$ cat src/rtl/prog_sequencer.sv
// Batch sequencer: runs NUM_PROGS programs back to back on the instruction fetch unit,
// counting RUN cycles per program and aborting the batch if a program exceeds TIMEOUT.
module prog_sequencer #(
    parameter int NUM_PROGS = 3,
    parameter int CYC_W     = 16,
    parameter int TIMEOUT   = 16'hFFFF,
    parameter int DRAIN_CYC = 2
) (
    input  logic             clk,
    input  logic             reset,
    input  logic             start,
    input  logic             halt,
    input  logic             stall,
    output logic             init,
    output logic             fetch_unit_en,
    output logic [7:0]       start_address,
    output logic [1:0]       prog_id,
    output logic             busy,
    output logic             done,
    output logic             timeout,
    output logic [CYC_W-1:0] cycle_count,
    output logic [CYC_W-1:0] last_cycles
);

    typedef enum logic [2:0] {
        S_IDLE  = 3'd0,
        S_INIT  = 3'd1,
        S_RUN   = 3'd2,
        S_DRAIN = 3'd3,
        S_NEXT  = 3'd4,
        S_DONE  = 3'd5
    } state_t;

    localparam logic [CYC_W-1:0] TIMEOUT_LAST = CYC_W'(TIMEOUT - 1);
    localparam logic [3:0]       DRAIN_LOAD   = 4'(DRAIN_CYC - 1);
    localparam logic [1:0]       LAST_PROG    = 2'(NUM_PROGS);

    state_t           state_reg;
    logic [3:0]       drain_cnt_reg;
    logic [1:0]       prog_id_reg;
    logic [CYC_W-1:0] cycle_count_reg;
    logic [CYC_W-1:0] last_cycles_reg;
    logic             init_reg;
    logic             done_reg;
    logic             timeout_reg;

    always_ff @(posedge clk or posedge reset) begin
        if (reset) begin
            state_reg       <= S_IDLE;
            drain_cnt_reg   <= '0;
            prog_id_reg     <= '0;
            cycle_count_reg <= '0;
            last_cycles_reg <= '0;
            init_reg        <= 1'b0;
            done_reg        <= 1'b0;
            timeout_reg     <= 1'b0;
        end else begin
            // init and done are single-cycle pulses, raised on entry to INIT/DONE
            init_reg <= 1'b0;
            done_reg <= 1'b0;
            case (state_reg)
                S_IDLE: begin
                    if (start) begin
                        state_reg       <= S_INIT;
                        init_reg        <= 1'b1;
                        prog_id_reg     <= 2'd1;
                        cycle_count_reg <= '0;
                        timeout_reg     <= 1'b0;
                    end
                end
                S_INIT: state_reg <= S_RUN;
                S_RUN: begin
                    cycle_count_reg <= cycle_count_reg + CYC_W'(1);
                    // halt takes priority over a coincident timeout
                    if (halt) begin
                        last_cycles_reg <= cycle_count_reg + CYC_W'(1);
                        drain_cnt_reg   <= DRAIN_LOAD;
                        state_reg       <= S_DRAIN;
                    end else if (cycle_count_reg == TIMEOUT_LAST) begin
                        timeout_reg <= 1'b1;
                        done_reg    <= 1'b1;
                        state_reg   <= S_DONE;
                    end
                end
                S_DRAIN: begin
                    if (drain_cnt_reg == 4'd0) begin
                        if (prog_id_reg == LAST_PROG) begin
                            done_reg  <= 1'b1;
                            state_reg <= S_DONE;
                        end else begin
                            state_reg <= S_NEXT;
                        end
                    end else begin
                        drain_cnt_reg <= drain_cnt_reg - 4'd1;
                    end
                end
                S_NEXT: begin
                    prog_id_reg     <= prog_id_reg + 2'd1;
                    cycle_count_reg <= '0;
                    init_reg        <= 1'b1;
                    state_reg       <= S_INIT;
                end
                S_DONE:  state_reg <= S_IDLE;
                default: state_reg <= S_IDLE;
            endcase
        end
    end

    // Fetch follows stall combinationally so a hazard freezes the PC in the same cycle
    assign fetch_unit_en = (state_reg == S_RUN) && !stall;
    assign busy          = (state_reg != S_IDLE);
    assign init          = init_reg;
    assign done          = done_reg;
    assign timeout       = timeout_reg;
    assign prog_id       = prog_id_reg;
    assign cycle_count   = cycle_count_reg;
    assign last_cycles   = last_cycles_reg;
    assign start_address = 8'h00;

endmodule

$ cat config.mk
export PLATFORM = asap7
export DESIGN_NAME = prog_sequencer
export DESIGN_NICKNAME = d
export VERILOG_FILES = /design/src/rtl/prog_sequencer.sv
export SDC_FILE = /design/constraint.sdc
export NUM_CORES = 1
export LEC_CHECK = 0
export BUFFER_PORTS_ARGS = -buffer_cell BUFx2_ASAP7_75t_R
export CAP_MARGIN = 15
export CELL_PAD_IN_SITES_DETAIL_PLACEMENT = 1
export CELL_PAD_IN_SITES_GLOBAL_PLACEMENT = 1
export CORE_MARGIN = 1
export CORE_UTILIZATION = 41
export CORNER = TC
export CTS_BUF_LIST = BUFx4_ASAP7_75t_R
export CTS_CLUSTER_SIZE = 20
export DETAILED_ROUTE_END_ITERATION = 10
export GPL_TIMING_DRIVEN = 0
export PLACE_DENSITY_LB_ADDON = 0.05
export SLEW_MARGIN = 20
export SYNTH_ARGS = -nofsm -noshare
export SYNTH_HDL_FRONTEND = slang
export SYNTH_SLANG_ARGS = --single-unit
export TNS_END_PERCENT = 20
$ cat constraint.sdc
# times in ps, capacitances in fF
create_clock -name clk -period 267 [get_ports clk]
set_input_delay 13.35 -clock clk [delete_from_list [all_inputs] [get_ports clk]]
set_output_delay 13.35 -clock clk [all_outputs]
set_load 5 [all_outputs]
After elaboration in Yosys (flattened, before gate mapping). Index checks and enable logic that the tools add are counted.

Bits in registers: 44. Word-level logic and storage cells: 63. Output and inout bits: 47. Bits of input ports: 5.

Muxes and demuxes: 24. Add/sub/neg operators: 3. Reduce and logical (&&, ||, !) cells: 15. Eq/ne operators: 13.

Operators with widths (number): $pmux W16 S3 (1); $add A16 B1 Y16 const B (1); $eq A16 B16 Y1 const B (1); $mux W16 (1); $pmux W3 S5 (1); $mux W3 (4); $ne A2 B2 Y1 const B (6); $mux W1 (9); $mux W4 (2); $pmux W4 S2 (1); $eq A3 B2 Y1 const B (2); $pmux W1 S2 (3); $reduce_and A2 Y1 (3); $reduce_and A3 Y1 (2); $reduce_bool A2 Y1 (3); $reduce_bool A3 Y1 (2); $logic_not A4 Y1 (1); $pmux W2 S2 (1); $reduce_and A4 Y1 (1); $sub A4 B1 Y4 const B (1); $eq A3 B1 Y1 const B (1); $eq A3 B3 Y1 const B (1); $logic_not A3 Y1 (1); $ne A3 B3 Y1 const B (1); 5 further kinds (5).

Depth between registers and ports, before layout. Gate-level depths: netlist (run 1).

Depth in word-level cells: 4. Mapped depth: 7. Depth with buffers taken out: 4.

Worst setup path before layout (run 1). Ideal clock, no wire load.

Path type: register -> register. From: register cycle_count_reg[5] (netlist: cycle_count[5]). To: register timeout_reg (netlist: timeout). Stages on the path, launching flop included: 7. Path buffers: 2. Period minus slack after synthesis: 292.9 ps. Path slack: -25.9 ps. Data arrival time: 264.8 ps. Setup time: 28.1 ps. Required time: 238.9 ps. Path through: DFFASRHQNx1 BUFx6f OR5x1 BUFx6f OR5x1 OR4x1 AOI22x1.

Word-level cells in the longest chain between the ends: 3.

Ends and longest elaborated chain: start, declared (RTL line 41) `logic [CYC_W-1:0] cycle_count_reg;`; start signal, assigned (RTL line 73) `cycle_count_reg <= cycle_count_reg + CYC_W'(1);`; $eq A16 B16 Y1 (RTL line 79) `end else if (cycle_count_reg == TIMEOUT_LAST) begin`; $ne A2 B2 Y1 (no source line); $reduce_and A4 Y1 (no source line); end signal, assigned (RTL line 56) `timeout_reg <= 1'b0;`; end signal, assigned (RTL line 68) `timeout_reg <= 1'b0;`; end signal, assigned (RTL line 80) `timeout_reg <= 1'b1;`; end, declared (RTL line 45) `logic timeout_reg;`.

No other way between the ends. A chain may end at the register's enable or synchronous reset.

Worst setup path in the final report (run 1).
From: register cycle_count_reg[3] (netlist: cycle_count[3]). To: register last_cycles_reg[15] (netlist: last_cycles[15]).

Word-level cells in the longest chain between the ends: 1.

Ends and longest elaborated chain: $add A16 B1 Y16 (RTL line 76) `last_cycles_reg <= cycle_count_reg + CYC_W'(1);`; end signal, assigned (RTL line 76); end, declared (RTL line 42) `logic [CYC_W-1:0] last_cycles_reg;`.

No other way between the ends.

==> run summary, run 1 <==
==================================================================================
Yosys warnings ......................................................            1
TritonCTS sink count ................................................           44
Storage element area ................................................     16.7 µm²
Synth top cells by count ............................................ INVx1, DFFASRHQNx1, AO21x1
Antenna fix cells ...................................................            0
Worst vdd ir ........................................................      5040 µV
Worst slack after detailed placement ................................     -30.8 ps
Core utilization of the finished layout .............................        54.0%
Part of the total power dissipated in combinational logic ...........        61.3%
Area contributors post-synth ........................................ DFFASRHQNx1, AO21x1, INVx1
Static Leak .........................................................    0.0403 µW
Sequential power share ..............................................        26.0%
Height of the chip ..................................................      11.6 µm
Source-to-sink clock delay at the later pin of the worst-skew pair ..        58 ps
Hold/Removal Path Class .............................................       in2reg
Post-synthesis register bit count ...................................           44
RSZ-0062 raised after global routing ................................         true
Initial DRC count ...................................................          103
Dominant cell by count in the synthesized netlist ...................        INVx1
Die area ............................................................      135 µm²
Wire per inst .......................................................      1.77 µm
Relative slew slack .................................................        82.1%
Top routing layer used ..............................................           M5
Post-synth top flop .................................................  DFFASRHQNx1
Final number of setup-violating endpoints ...........................           14
Clock period minus worst slack ......................................       281 ps
Global-route usage over all layers ..................................        7.76%
Power per cell area ................................................. 16,000 nW/µm²
Clock Skews .........................................................      4.68 ps
Startpoint kind of the worst setup timing path ......................     register
Die width ...........................................................      11.6 µm
Drc violations ......................................................            0
I/O Pins ............................................................           52
Max Buffers Root-to-Sink ............................................            2
Cell area after technology mapping ..................................     38.0 µm²
Share of final-layout standard cells stronger than drive strength 1 .        36.7%
Wire length of the first global-routing pass ........................      1370 µm
Cell total after placement ..........................................          451
Clock tree root driver cell .........................................        BUFx4
CTS H-tree depth ....................................................            2
PortBufs ............................................................           43
Signal arrival time at the worst endpoint ...........................       333 ps
Number of fillers in the final layout ...............................          714
Proportion of netlist area held by the largest area contributor .....        43.9%
Post-Synthesis Cells ................................................          286
Max_cap viols .......................................................            0
Initial Utilization .................................................        42.1%
Failing checks ...................................................... negative setup slack
Setup Crit Path Kind ................................................      reg2reg
Internal power ......................................................       414 µW
Post-layout instance area ...........................................     48.8 µm²
Clock Power Share ...................................................        12.7%
Fraction of the cycle the final worst path needs ....................         105%
Category of the worst setup path capture point ......................     register
Number of pins exceeding their max-slew limit in the final report ...            0
Detailed-routing wirelength on M2 ...................................       362 µm
Placed cell area ....................................................     45.8 µm²
Fraction of synthesis flops using an asynchronous set or reset pin ..         100%
M4 routed WL ........................................................        58 µm
Post-synthesis average cell area ....................................    0.133 µm²
Site row count ......................................................           35
Setup slack, reg-to-reg .............................................       -14 ps
Maximum number of pins on one net before global-route repair ........           19
Number of unique standard cell types used by synthesis ..............           29
Wire length after detailed routing ..................................       849 µm
TritonCTS clock tree ................................................         done
Final cell count without fillers ....................................          479
Total count of hold-check failures in the final report ..............            0
Placed wire-length estimate .........................................       613 µm
CORE AREA ...........................................................     90.3 µm²
Area added between synthesis and finish .............................        28.3%
Critical-path maximum fanout ........................................            7
Switching share of power ............................................        47.0%
Gp weighted congestion ..............................................        0.516
Final antenna-violating net count ...................................            0
Via density per instance ............................................         6.14
Switching power of the nets .........................................       367 µW
Leftover overflow at the end of global routing ......................            0
F_max ...............................................................     3560 MHz
Area occupied by multi-input gates ..................................     17.1 µm²
Total iterations of the first detailed-routing run ..................            3
Layout net count ....................................................          414
Cell taking the most area after synthesis ...........................  DFFASRHQNx1
Final Worst Setup Slack .............................................     -13.8 ps
Vias in the first global route ......................................        2,795
Clock Pin Slew Worst Setup and Hold Paths ...........................        25 ps
Status .............................................................. finished with violations
Routed vias .........................................................        2,940
Sum of internal, switching and leakage power ........................       782 µW
Worst EP required ...................................................       319 ps
Fraction of the yosys area taken by sequential cells ................        43.9%
Least-Margin Pin Slew ...............................................      57.3 ps
M3 wirelength from detailed routing .................................       401 µm
TritonCTS buffer count ..............................................            5
==================================================================================
## logic make-up after synthesis
kind of cell              after synthesis  synth area share (%)
DFF                                    44                  43.9
xor gates and xnor gates                5                  2.11
buffers and inverters                  75                  11.4
AOI/OAI and AO/OA                      79                  22.5
other                                   2                 0.230
and+or+nand+nor                        81                  19.9
## worst max-delay path, stage by stage, from the launching register on
cell and delay, ps:
DFFASRHQNx1 76, OR5x1 50, BUFx6f 23, OR4x1 36, BUFx6f 23, OR4x1 32, OA211x2 36
## area by class of cell
| cell class | instances | area share, % |
|---|---|---|
| Multi-Input combinational cell | 165 | 35.1 |
| Sequential cell | 44 | 34.2 |
| Timing Repair Buffer | 67 | 11.3 |
| Buffer | 27 | 4.90 |
| Tie cell | 52 | 4.67 |
| Inverter | 47 | 4.31 |
| Tap cell | 70 | 4.19 |
| Clock buffer | 5 | 1.05 |
| Clock inverter | 2 | 0.239 |
## power groups by stage
stage	clock [µW]	sequential, µW	combinational [µW]
floorplan	0	206	357
global placement	0	209	427
detailed placement	0	209	434
CTS	101	203	455
global route	107	205	504
finish	98.9	203	479
## layer usage
layer | track usage (%) | up-vias
M1 | - | 1135
M2 | 18.9 | 1648
M3 | 15.0 | 125
M4 | 2.10 | 32
M5 | 2.02 | 0
M6 | 0 | 0
M7 | 0 | -
## cells in the final DEF (no fill, tap or decap), drive strengths merged, types with 5 or more instances in the layout
master,instances
BUF,99
INV,49
DFFASRHQN,44
TIEHI,44
AO21,26
OR3,18
OAI21,16
OA21,15
NAND2,14
OR4,10
AND3,9
AND2,9
AOI21,8
TIELO,8
OR2,6
XNOR2,5
OA211,5
NOR2,5
## stage by stage
step | hold slack [ps] | setup TNS [ps]
2_1_floorplan | 26.0 | -94.9
3_3_place_gp | 49.6 | -352
3_5_place_dp | 28.1 | -368
4_1_cts | 0.451 | -167
5_1_grt | 0.0706 | -201
6_report | 1.84 | -108
## worst paths after layout
| path | endpoint | cells after the start | from |
|---|---|---|---|
| worst min-delay path | timeout | 4 | start |
| worst max-delay path | last_cycles[15] | 6 | cycle_count[3] |
| worst max register to register | last_cycles[15] | 6 | cycle_count[3] |
| min in group asynchronous | cycle_count[4] | 5 | reset |
| worst min register to register | last_cycles[1] | 1 | last_cycles[1] |
| max in group asynchronous | cycle_count[8] | 6 | reset |
## timing repair
action | 4_1_cts | 5_1_grt
hold buffers | 5 | 0
pin swaps | 9 | 2
gates resized for setup | 12 | 9
setup buffers | 7 | 10
setup endpoints to repair | 29 | 24
endpoints found under the hold margin | 13 | 0
Power figures use the tool's default switching activity.
==> inputs of run 2 (changes only) <==
--- a/config.mk
+++ b/config.mk
@@ -16,9 +16,9 @@
 export CTS_CLUSTER_SIZE = 20
 export DETAILED_ROUTE_END_ITERATION = 10
 export GPL_TIMING_DRIVEN = 0
-export PLACE_DENSITY_LB_ADDON = 0.05
+export PLACE_DENSITY_LB_ADDON = 0.1
 export SLEW_MARGIN = 20
 export SYNTH_ARGS = -nofsm -noshare
 export SYNTH_HDL_FRONTEND = slang
 export SYNTH_SLANG_ARGS = --single-unit
-export TNS_END_PERCENT = 20
+export TNS_END_PERCENT = 50
==> run 2 against run 1 <==
Compared with the run above:
- the flow still finishes with violations (negative setup slack)
- wire length grew 1.4%
- utilization grew 0.89 points
- critical path depth is the same
- global-route usage shrank 0.18 points
- count of clock-buffer cells in the layout is the same
- critical endpoint unchanged
==> run summary, run 2 (synthesis results as in run 1) <==
==================================================================================
Status .............................................................. finished with violations
Failing checks ...................................................... negative setup slack
Number of pins exceeding their max-slew limit in the final report ...            0
Die width ...........................................................      11.6 µm
Worst vdd ir ........................................................      5700 µV
Switching power of the nets .........................................       372 µW
I/O Pins ............................................................           52
Final Worst Setup Slack .............................................     -8.74 ps
Wire per inst .......................................................      1.77 µm
Fraction of the cycle the final worst path needs ....................         103%
Site row count ......................................................           35
Antenna fix cells ...................................................            0
PortBufs ............................................................           43
Initial Utilization .................................................        42.1%
Area added between synthesis and finish .............................        30.4%
Max Buffers Root-to-Sink ............................................            2
TritonCTS clock tree ................................................         done
CORE AREA ...........................................................     90.3 µm²
Wire length after detailed routing ..................................       861 µm
Hold/Removal Path Class .............................................     in2async
Initial DRC count ...................................................           78
Routed vias .........................................................        2,989
Drc violations ......................................................            0
Sequential power share ..............................................        25.7%
Internal power ......................................................       423 µW
Setup Crit Path Kind ................................................      reg2reg
Signal arrival time at the worst endpoint ...........................       329 ps
Most common library cell in the layout ignoring fill and taps .......        BUFx2
Total iterations of the first detailed-routing run ..................            4
Startpoint kind of the worst setup timing path ......................     register
Critical-path maximum fanout ........................................            7
Switching share of power ............................................        46.7%
Final antenna-violating net count ...................................            0
Worst slack after detailed placement ................................     -33.7 ps
Final number of setup-violating endpoints ...........................            7
Clock Power Share ...................................................        12.5%
RSZ-0062 raised after global routing ................................         true
Die area ............................................................      135 µm²
Fin Hold WS .........................................................      7.55 ps
Part of the total power dissipated in combinational logic ...........        61.9%
Cell total after placement ..........................................          450
Clock period minus worst slack ......................................       276 ps
Via density per instance ............................................         6.14
Leftover overflow at the end of global routing ......................            0
Worst EP required ...................................................       320 ps
TritonCTS sink count ................................................           44
M3 Track Usage GR ...................................................        15.3%
Total count of hold-check failures in the final report ..............            0
Source-to-sink clock delay at the later pin of the worst-skew pair ..        57 ps
Height of the chip ..................................................      11.6 µm
Sum of internal, switching and leakage power ........................       795 µW
Most used routing layer .............................................           M2
Wire length of the first global-routing pass ........................      1310 µm
Number of fillers in the final layout ...............................          689
Layout net count ....................................................          422
Category of the worst setup path capture point ......................     register
Placed wire-length estimate .........................................       593 µm
Relative slew slack .................................................        68.1%
Share of final-layout standard cells stronger than drive strength 1 .        37.6%
Global-route usage over all layers ..................................        7.57%
Vias in the first global route ......................................        2,662
Top library cells by usage in the layout, fill and taps aside ....... BUFx2, INVx1, DFFASRHQNx1, TIEHIx1, BUFx3
Final cell count without fillers ....................................          487
GRT M4 Usage ........................................................        2.34%
Maximum number of pins on one net before global-route repair ........           25
Least-Margin Pin Slew ...............................................       102 ps
F_max ...............................................................     3630 MHz
TritonCTS buffer count ..............................................            5
Gp weighted congestion ..............................................        0.539
Power per cell area ................................................. 16,000 nW/µm²
Clock tree root driver cell .........................................        BUFx4
M2 track demand over resource .......................................        17.6%
Static Leak .........................................................    0.0422 µW
Clock Pin Slew Worst Setup and Hold Paths ...........................        26 ps
Max_cap viols .......................................................            0
CTS H-tree depth ....................................................            2
Clock Skews .........................................................      3.98 ps
==================================================================================
-- run 2: cell type report --
class	count	area (µm²)	share of cell area [%]
tap	70	2.04	4.12
clock buffer	5	0.510	1.03
timing repair buffer	75	6.09	12.3
clock inverter	2	0.117	0.235
tie	52	2.27	4.59
multi-input combinational	165	17.2	34.6
buffer	27	2.60	5.24
sequential	44	16.7	33.7
inverter	47	2.08	4.21
-- run 2: routing by layer --
metal | wire length [µm] | part of all wire [%]
M4 | 52 | 6.0
M2 | 353 | 41
M6 | 0 | 0
M5 | 23 | 2.7
M7 | 0 | 0
M3 | 431 | 50
-- run 2: path summary, 6_finish.rpt --
check	start	to	slack (ps)	cells after the start
worst max-delay path	cycle_count[7]	last_cycles[15]	-9	6
worst min-delay path	reset	drain_cnt_reg[2]	8	4
worst max register to register	cycle_count[7]	last_cycles[15]	-9	6
worst min register to register	last_cycles[1]	last_cycles[1]	58	1
max in group asynchronous	reset	cycle_count[14]	181	5
min in group clk	halt	timeout	9	4
-- run 2: power groups by stage --
| stage | clock, µW | sequential, µW | combinational (µW) |
|---|---|---|---|
| floorplan | 0 | 206 | 357 |
| global placement | 0 | 209 | 427 |
| detailed placement | 0 | 209 | 433 |
| CTS | 101 | 203 | 455 |
| global route | 106 | 206 | 514 |
| finish | 99.2 | 204 | 492 |
-- run 2: critical path, stage by stage, from the launching register on --
cell,delay [ps]
DFFASRHQNx1,66
OR5x1,54
BUFx6f,23
OR4x1,36
BUFx6f,23
OR4x1,31
OA211x2,36
-- run 2: metrics by stage --
step | cell area [µm²] | setup TNS [ps] | util (%)
floorplan | 40.2 | -91.8 | -
global route | 49.6 | -90.6 | 54.9
detailed placement | 45.7 | -371 | 50.6
finish | 49.6 | -32.3 | 54.9
CTS | 47.6 | -156 | 52.7
global placement | 45.4 | -357 | 50.2
-- run 2: repair_timing --
action | in CTS | in global routing
hold endpoints to repair | 21 | 1
hold buffers | 4 | 1
resized for setup | 12 | 10
setup endpoints to repair | 28 | 20
pin swaps | 6 | 6
setup buffers | 7 | 19
==> inputs of run 3 (changes only) <==
--- a/config.mk
+++ b/config.mk
@@ -5,7 +5,7 @@
 export SDC_FILE = /design/constraint.sdc
 export NUM_CORES = 1
 export LEC_CHECK = 0
-export BUFFER_PORTS_ARGS = -buffer_cell BUFx2_ASAP7_75t_R
+export BUFFER_PORTS_ARGS = -buffer_cell BUFx4_ASAP7_75t_R
 export CAP_MARGIN = 15
 export CELL_PAD_IN_SITES_DETAIL_PLACEMENT = 1
 export CELL_PAD_IN_SITES_GLOBAL_PLACEMENT = 1
==> run 3 against run 2 <==
Compared with the run above:
- the flow still finishes with violations (negative setup slack)
- largest cell class unchanged
- clock skew is 0.21 ps higher
- largest power group unchanged
- utilization is 1.0 points higher
- critical endpoint unchanged
- fmax is 2.9% lower
- critical path type unchanged
- highest routed layer unchanged
- final area is 1.8% higher
- via count is 0.13% lower
- global-route usage is 0.15 points lower
- combinational power is 3% higher
- non-clock buffer count is 3 lower
- sequential share of layout area is 0.60 points lower
==> run summary, run 3 (synthesis results as in run 1) <==
==================================================================================
Vias in the first global route ......................................        2,630
Final Worst Setup Slack .............................................     -16.9 ps
Max_cap viols .......................................................            0
Setup slack, reg-to-reg .............................................       -17 ps
Status .............................................................. finished with violations
Maximum number of pins on one net before global-route repair ........           20
Switching share of power ............................................        45.3%
Relative slew slack .................................................        80.0%
Hold/Removal Path Class .............................................     in2async
Global-route usage over all layers ..................................        7.43%
I/O Pins ............................................................           52
RSZ-0062 raised after global routing ................................         true
Category of the worst setup path capture point ......................     register
Internal power ......................................................       444 µW
Power per cell area ................................................. 16,100 nW/µm²
Site row count ......................................................           35
Fin Hold WS .........................................................      5.32 ps
Initial DRC count ...................................................           69
Final cell count without fillers ....................................          484
Critical path, cell by cell ......................................... OR5x1 > BUFx6f > OR4x1 > BUFx6f > OR4x1 > OA211x2
Clock Power Share ...................................................        12.6%
Crit path capture ................................................... last_cycles[15]
Wire length after detailed routing ..................................       847 µm
Startpoint kind of the worst setup timing path ......................     register
Slowest cell delay on critical path .................................        74 ps
Antenna fix cells ...................................................            0
PortBufs ............................................................           43
Area added between synthesis and finish .............................        32.8%
Setup Crit Path Kind ................................................      reg2reg
Number of pins exceeding their max-slew limit in the final report ...            0
Worst EP required ...................................................       319 ps
Share of final-layout standard cells stronger than drive strength 1 .        37.2%
Critical-path maximum fanout ........................................            7
Die width ...........................................................      11.6 µm
Wire per inst .......................................................      1.75 µm
Placed wire-length estimate .........................................       603 µm
Core utilization of the finished layout .............................        55.9%
M3 Track Usage GR ...................................................        13.9%
Wire length of the first global-routing pass ........................      1300 µm
TritonCTS sink count ................................................           44
TritonCTS clock tree ................................................         done
Leftover overflow at the end of global routing ......................            0
Signal arrival time at the worst endpoint ...........................       335 ps
Via density per instance ............................................         6.17
CORE AREA ...........................................................     90.3 µm²
F_max ...............................................................     3520 MHz
GRT M4 Usage ........................................................        2.51%
Fraction of the cycle the final worst path needs ....................         106%
Cell total after placement ..........................................          451
Sequential power share ..............................................        25.1%
Drc violations ......................................................            0
Part of the total power dissipated in combinational logic ...........        62.2%
Layout net count ....................................................          419
Detailed-routing wirelength on M2 ...................................       352 µm
Most common library cell in the layout ignoring fill and taps .......        BUFx4
Static Leak .........................................................    0.0451 µW
Critical Path Slowest Stage Cell ....................................  DFFASRHQNx1
Clock tree root driver cell .........................................        BUFx4
Max Buffers Root-to-Sink ............................................            2
Critical Path Start ................................................. cycle_count[3]
Die area ............................................................      135 µm²
Total count of hold-check failures in the final report ..............            0
Switching power of the nets .........................................       368 µW
CTS H-tree depth ....................................................            2
Least-Margin Pin Slew ...............................................      63.9 ps
Sum of internal, switching and leakage power ........................       813 µW
Worst vdd ir ........................................................      6180 µV
Final number of setup-violating endpoints ...........................           14
Total iterations of the first detailed-routing run ..................            3
M3 wirelength from detailed routing .................................       403 µm
Source-to-sink clock delay at the later pin of the worst-skew pair ..        57 ps
Final antenna-violating net count ...................................            0
Beginning of the worst register-to-register path .................... cycle_count[3]
Height of the chip ..................................................      11.6 µm
Clock Pin Slew Worst Setup and Hold Paths ...........................        26 ps
Clock Skews .........................................................      4.19 ps
Initial Utilization .................................................        42.1%
Routed vias .........................................................        2,985
Number of cells on the worst reg-to-reg path ........................            6
Most used routing layer .............................................           M2
Top library cells by usage in the layout, fill and taps aside ....... BUFx4, INVx1, DFFASRHQNx1, TIEHIx1, BUFx3
Failing checks ...................................................... negative setup slack
M2 track demand over resource .......................................        18.3%
Endpoint of the worst register-to-register path ..................... last_cycles[15]
Final TNS setup .....................................................      -111 ps
M4 routed WL ........................................................        65 µm
TritonCTS buffer count ..............................................            5
Gp weighted congestion ..............................................        0.548
Clock period minus worst slack ......................................       284 ps
==================================================================================
[run 3: per-stage QoR]
step,setup slack [ps],instance area [µm²]
after detailed placement,-31.9,47.1
after global placement,-31.6,46.6
after CTS,-23.4,49.0
final,-16.9,50.5
after global routing,-18.6,50.5
after floorplan,-20.6,40.2
[run 3: critical path: cells and delay by family (launching register included)]
family	cells	cell delay (ps)
compound gates	1	36
simple gates	3	120
buf+inv	2	46
flops	1	74
[run 3: power by group through the flow]
stage | combinational [µW] | clock, µW | sequential [µW]
after floorplan | 357 | 0 | 206
after global placement | 445 | 0 | 209
after detailed placement | 451 | 0 | 210
after CTS | 469 | 105 | 206
after global routing | 528 | 110 | 207
final | 506 | 103 | 204
[run 3: worst min-delay path by stage]
stage,startpoint,to,slack (ps),cells after the start
6_report,reset,drain_cnt_reg[1],5,4
5_1_grt,start,timeout,4,4
4_1_cts,reset,drain_cnt_reg[1],5,4
3_5_place_dp,reset,drain_cnt_reg[1],36,2
3_3_place_gp,start,timeout,54,3
2_1_floorplan,halt,timeout,26,2
[run 3: what timing repair did]
| item | in CTS | in global routing |
|---|---|---|
| pin swaps | 8 | 4 |
| hold endpoints to repair | 11 | 0 |
| hold buffers | 4 | 0 |
| setup buffers | 6 | 17 |
| gates resized for setup | 14 | 6 |
| setup endpoints to repair | 29 | 20 |
[run 3: final cells by class]
| type | count | area, µm² |
|---|---|---|
| sequential | 44 | 16.7 |
| clock buffer | 6 | 0.612 |
| timing repair buffer | 72 | 7.16 |
| fill | 686 | 39.9 |
| multi-input combinational | 165 | 17.1 |
| tap | 70 | 2.04 |
| buffer | 27 | 2.48 |
| inverter | 47 | 2.10 |
| tie | 52 | 2.27 |
| clock inverter | 1 | 0.0583 |
[run 3: layer usage]
metal | up-vias | part of all wire (%)
M7 | - | 0
M6 | 0 | 0
M5 | 0 | 3.1
M4 | 34 | 7.7
M3 | 144 | 48
M2 | 1662 | 42
M1 | 1145 | -
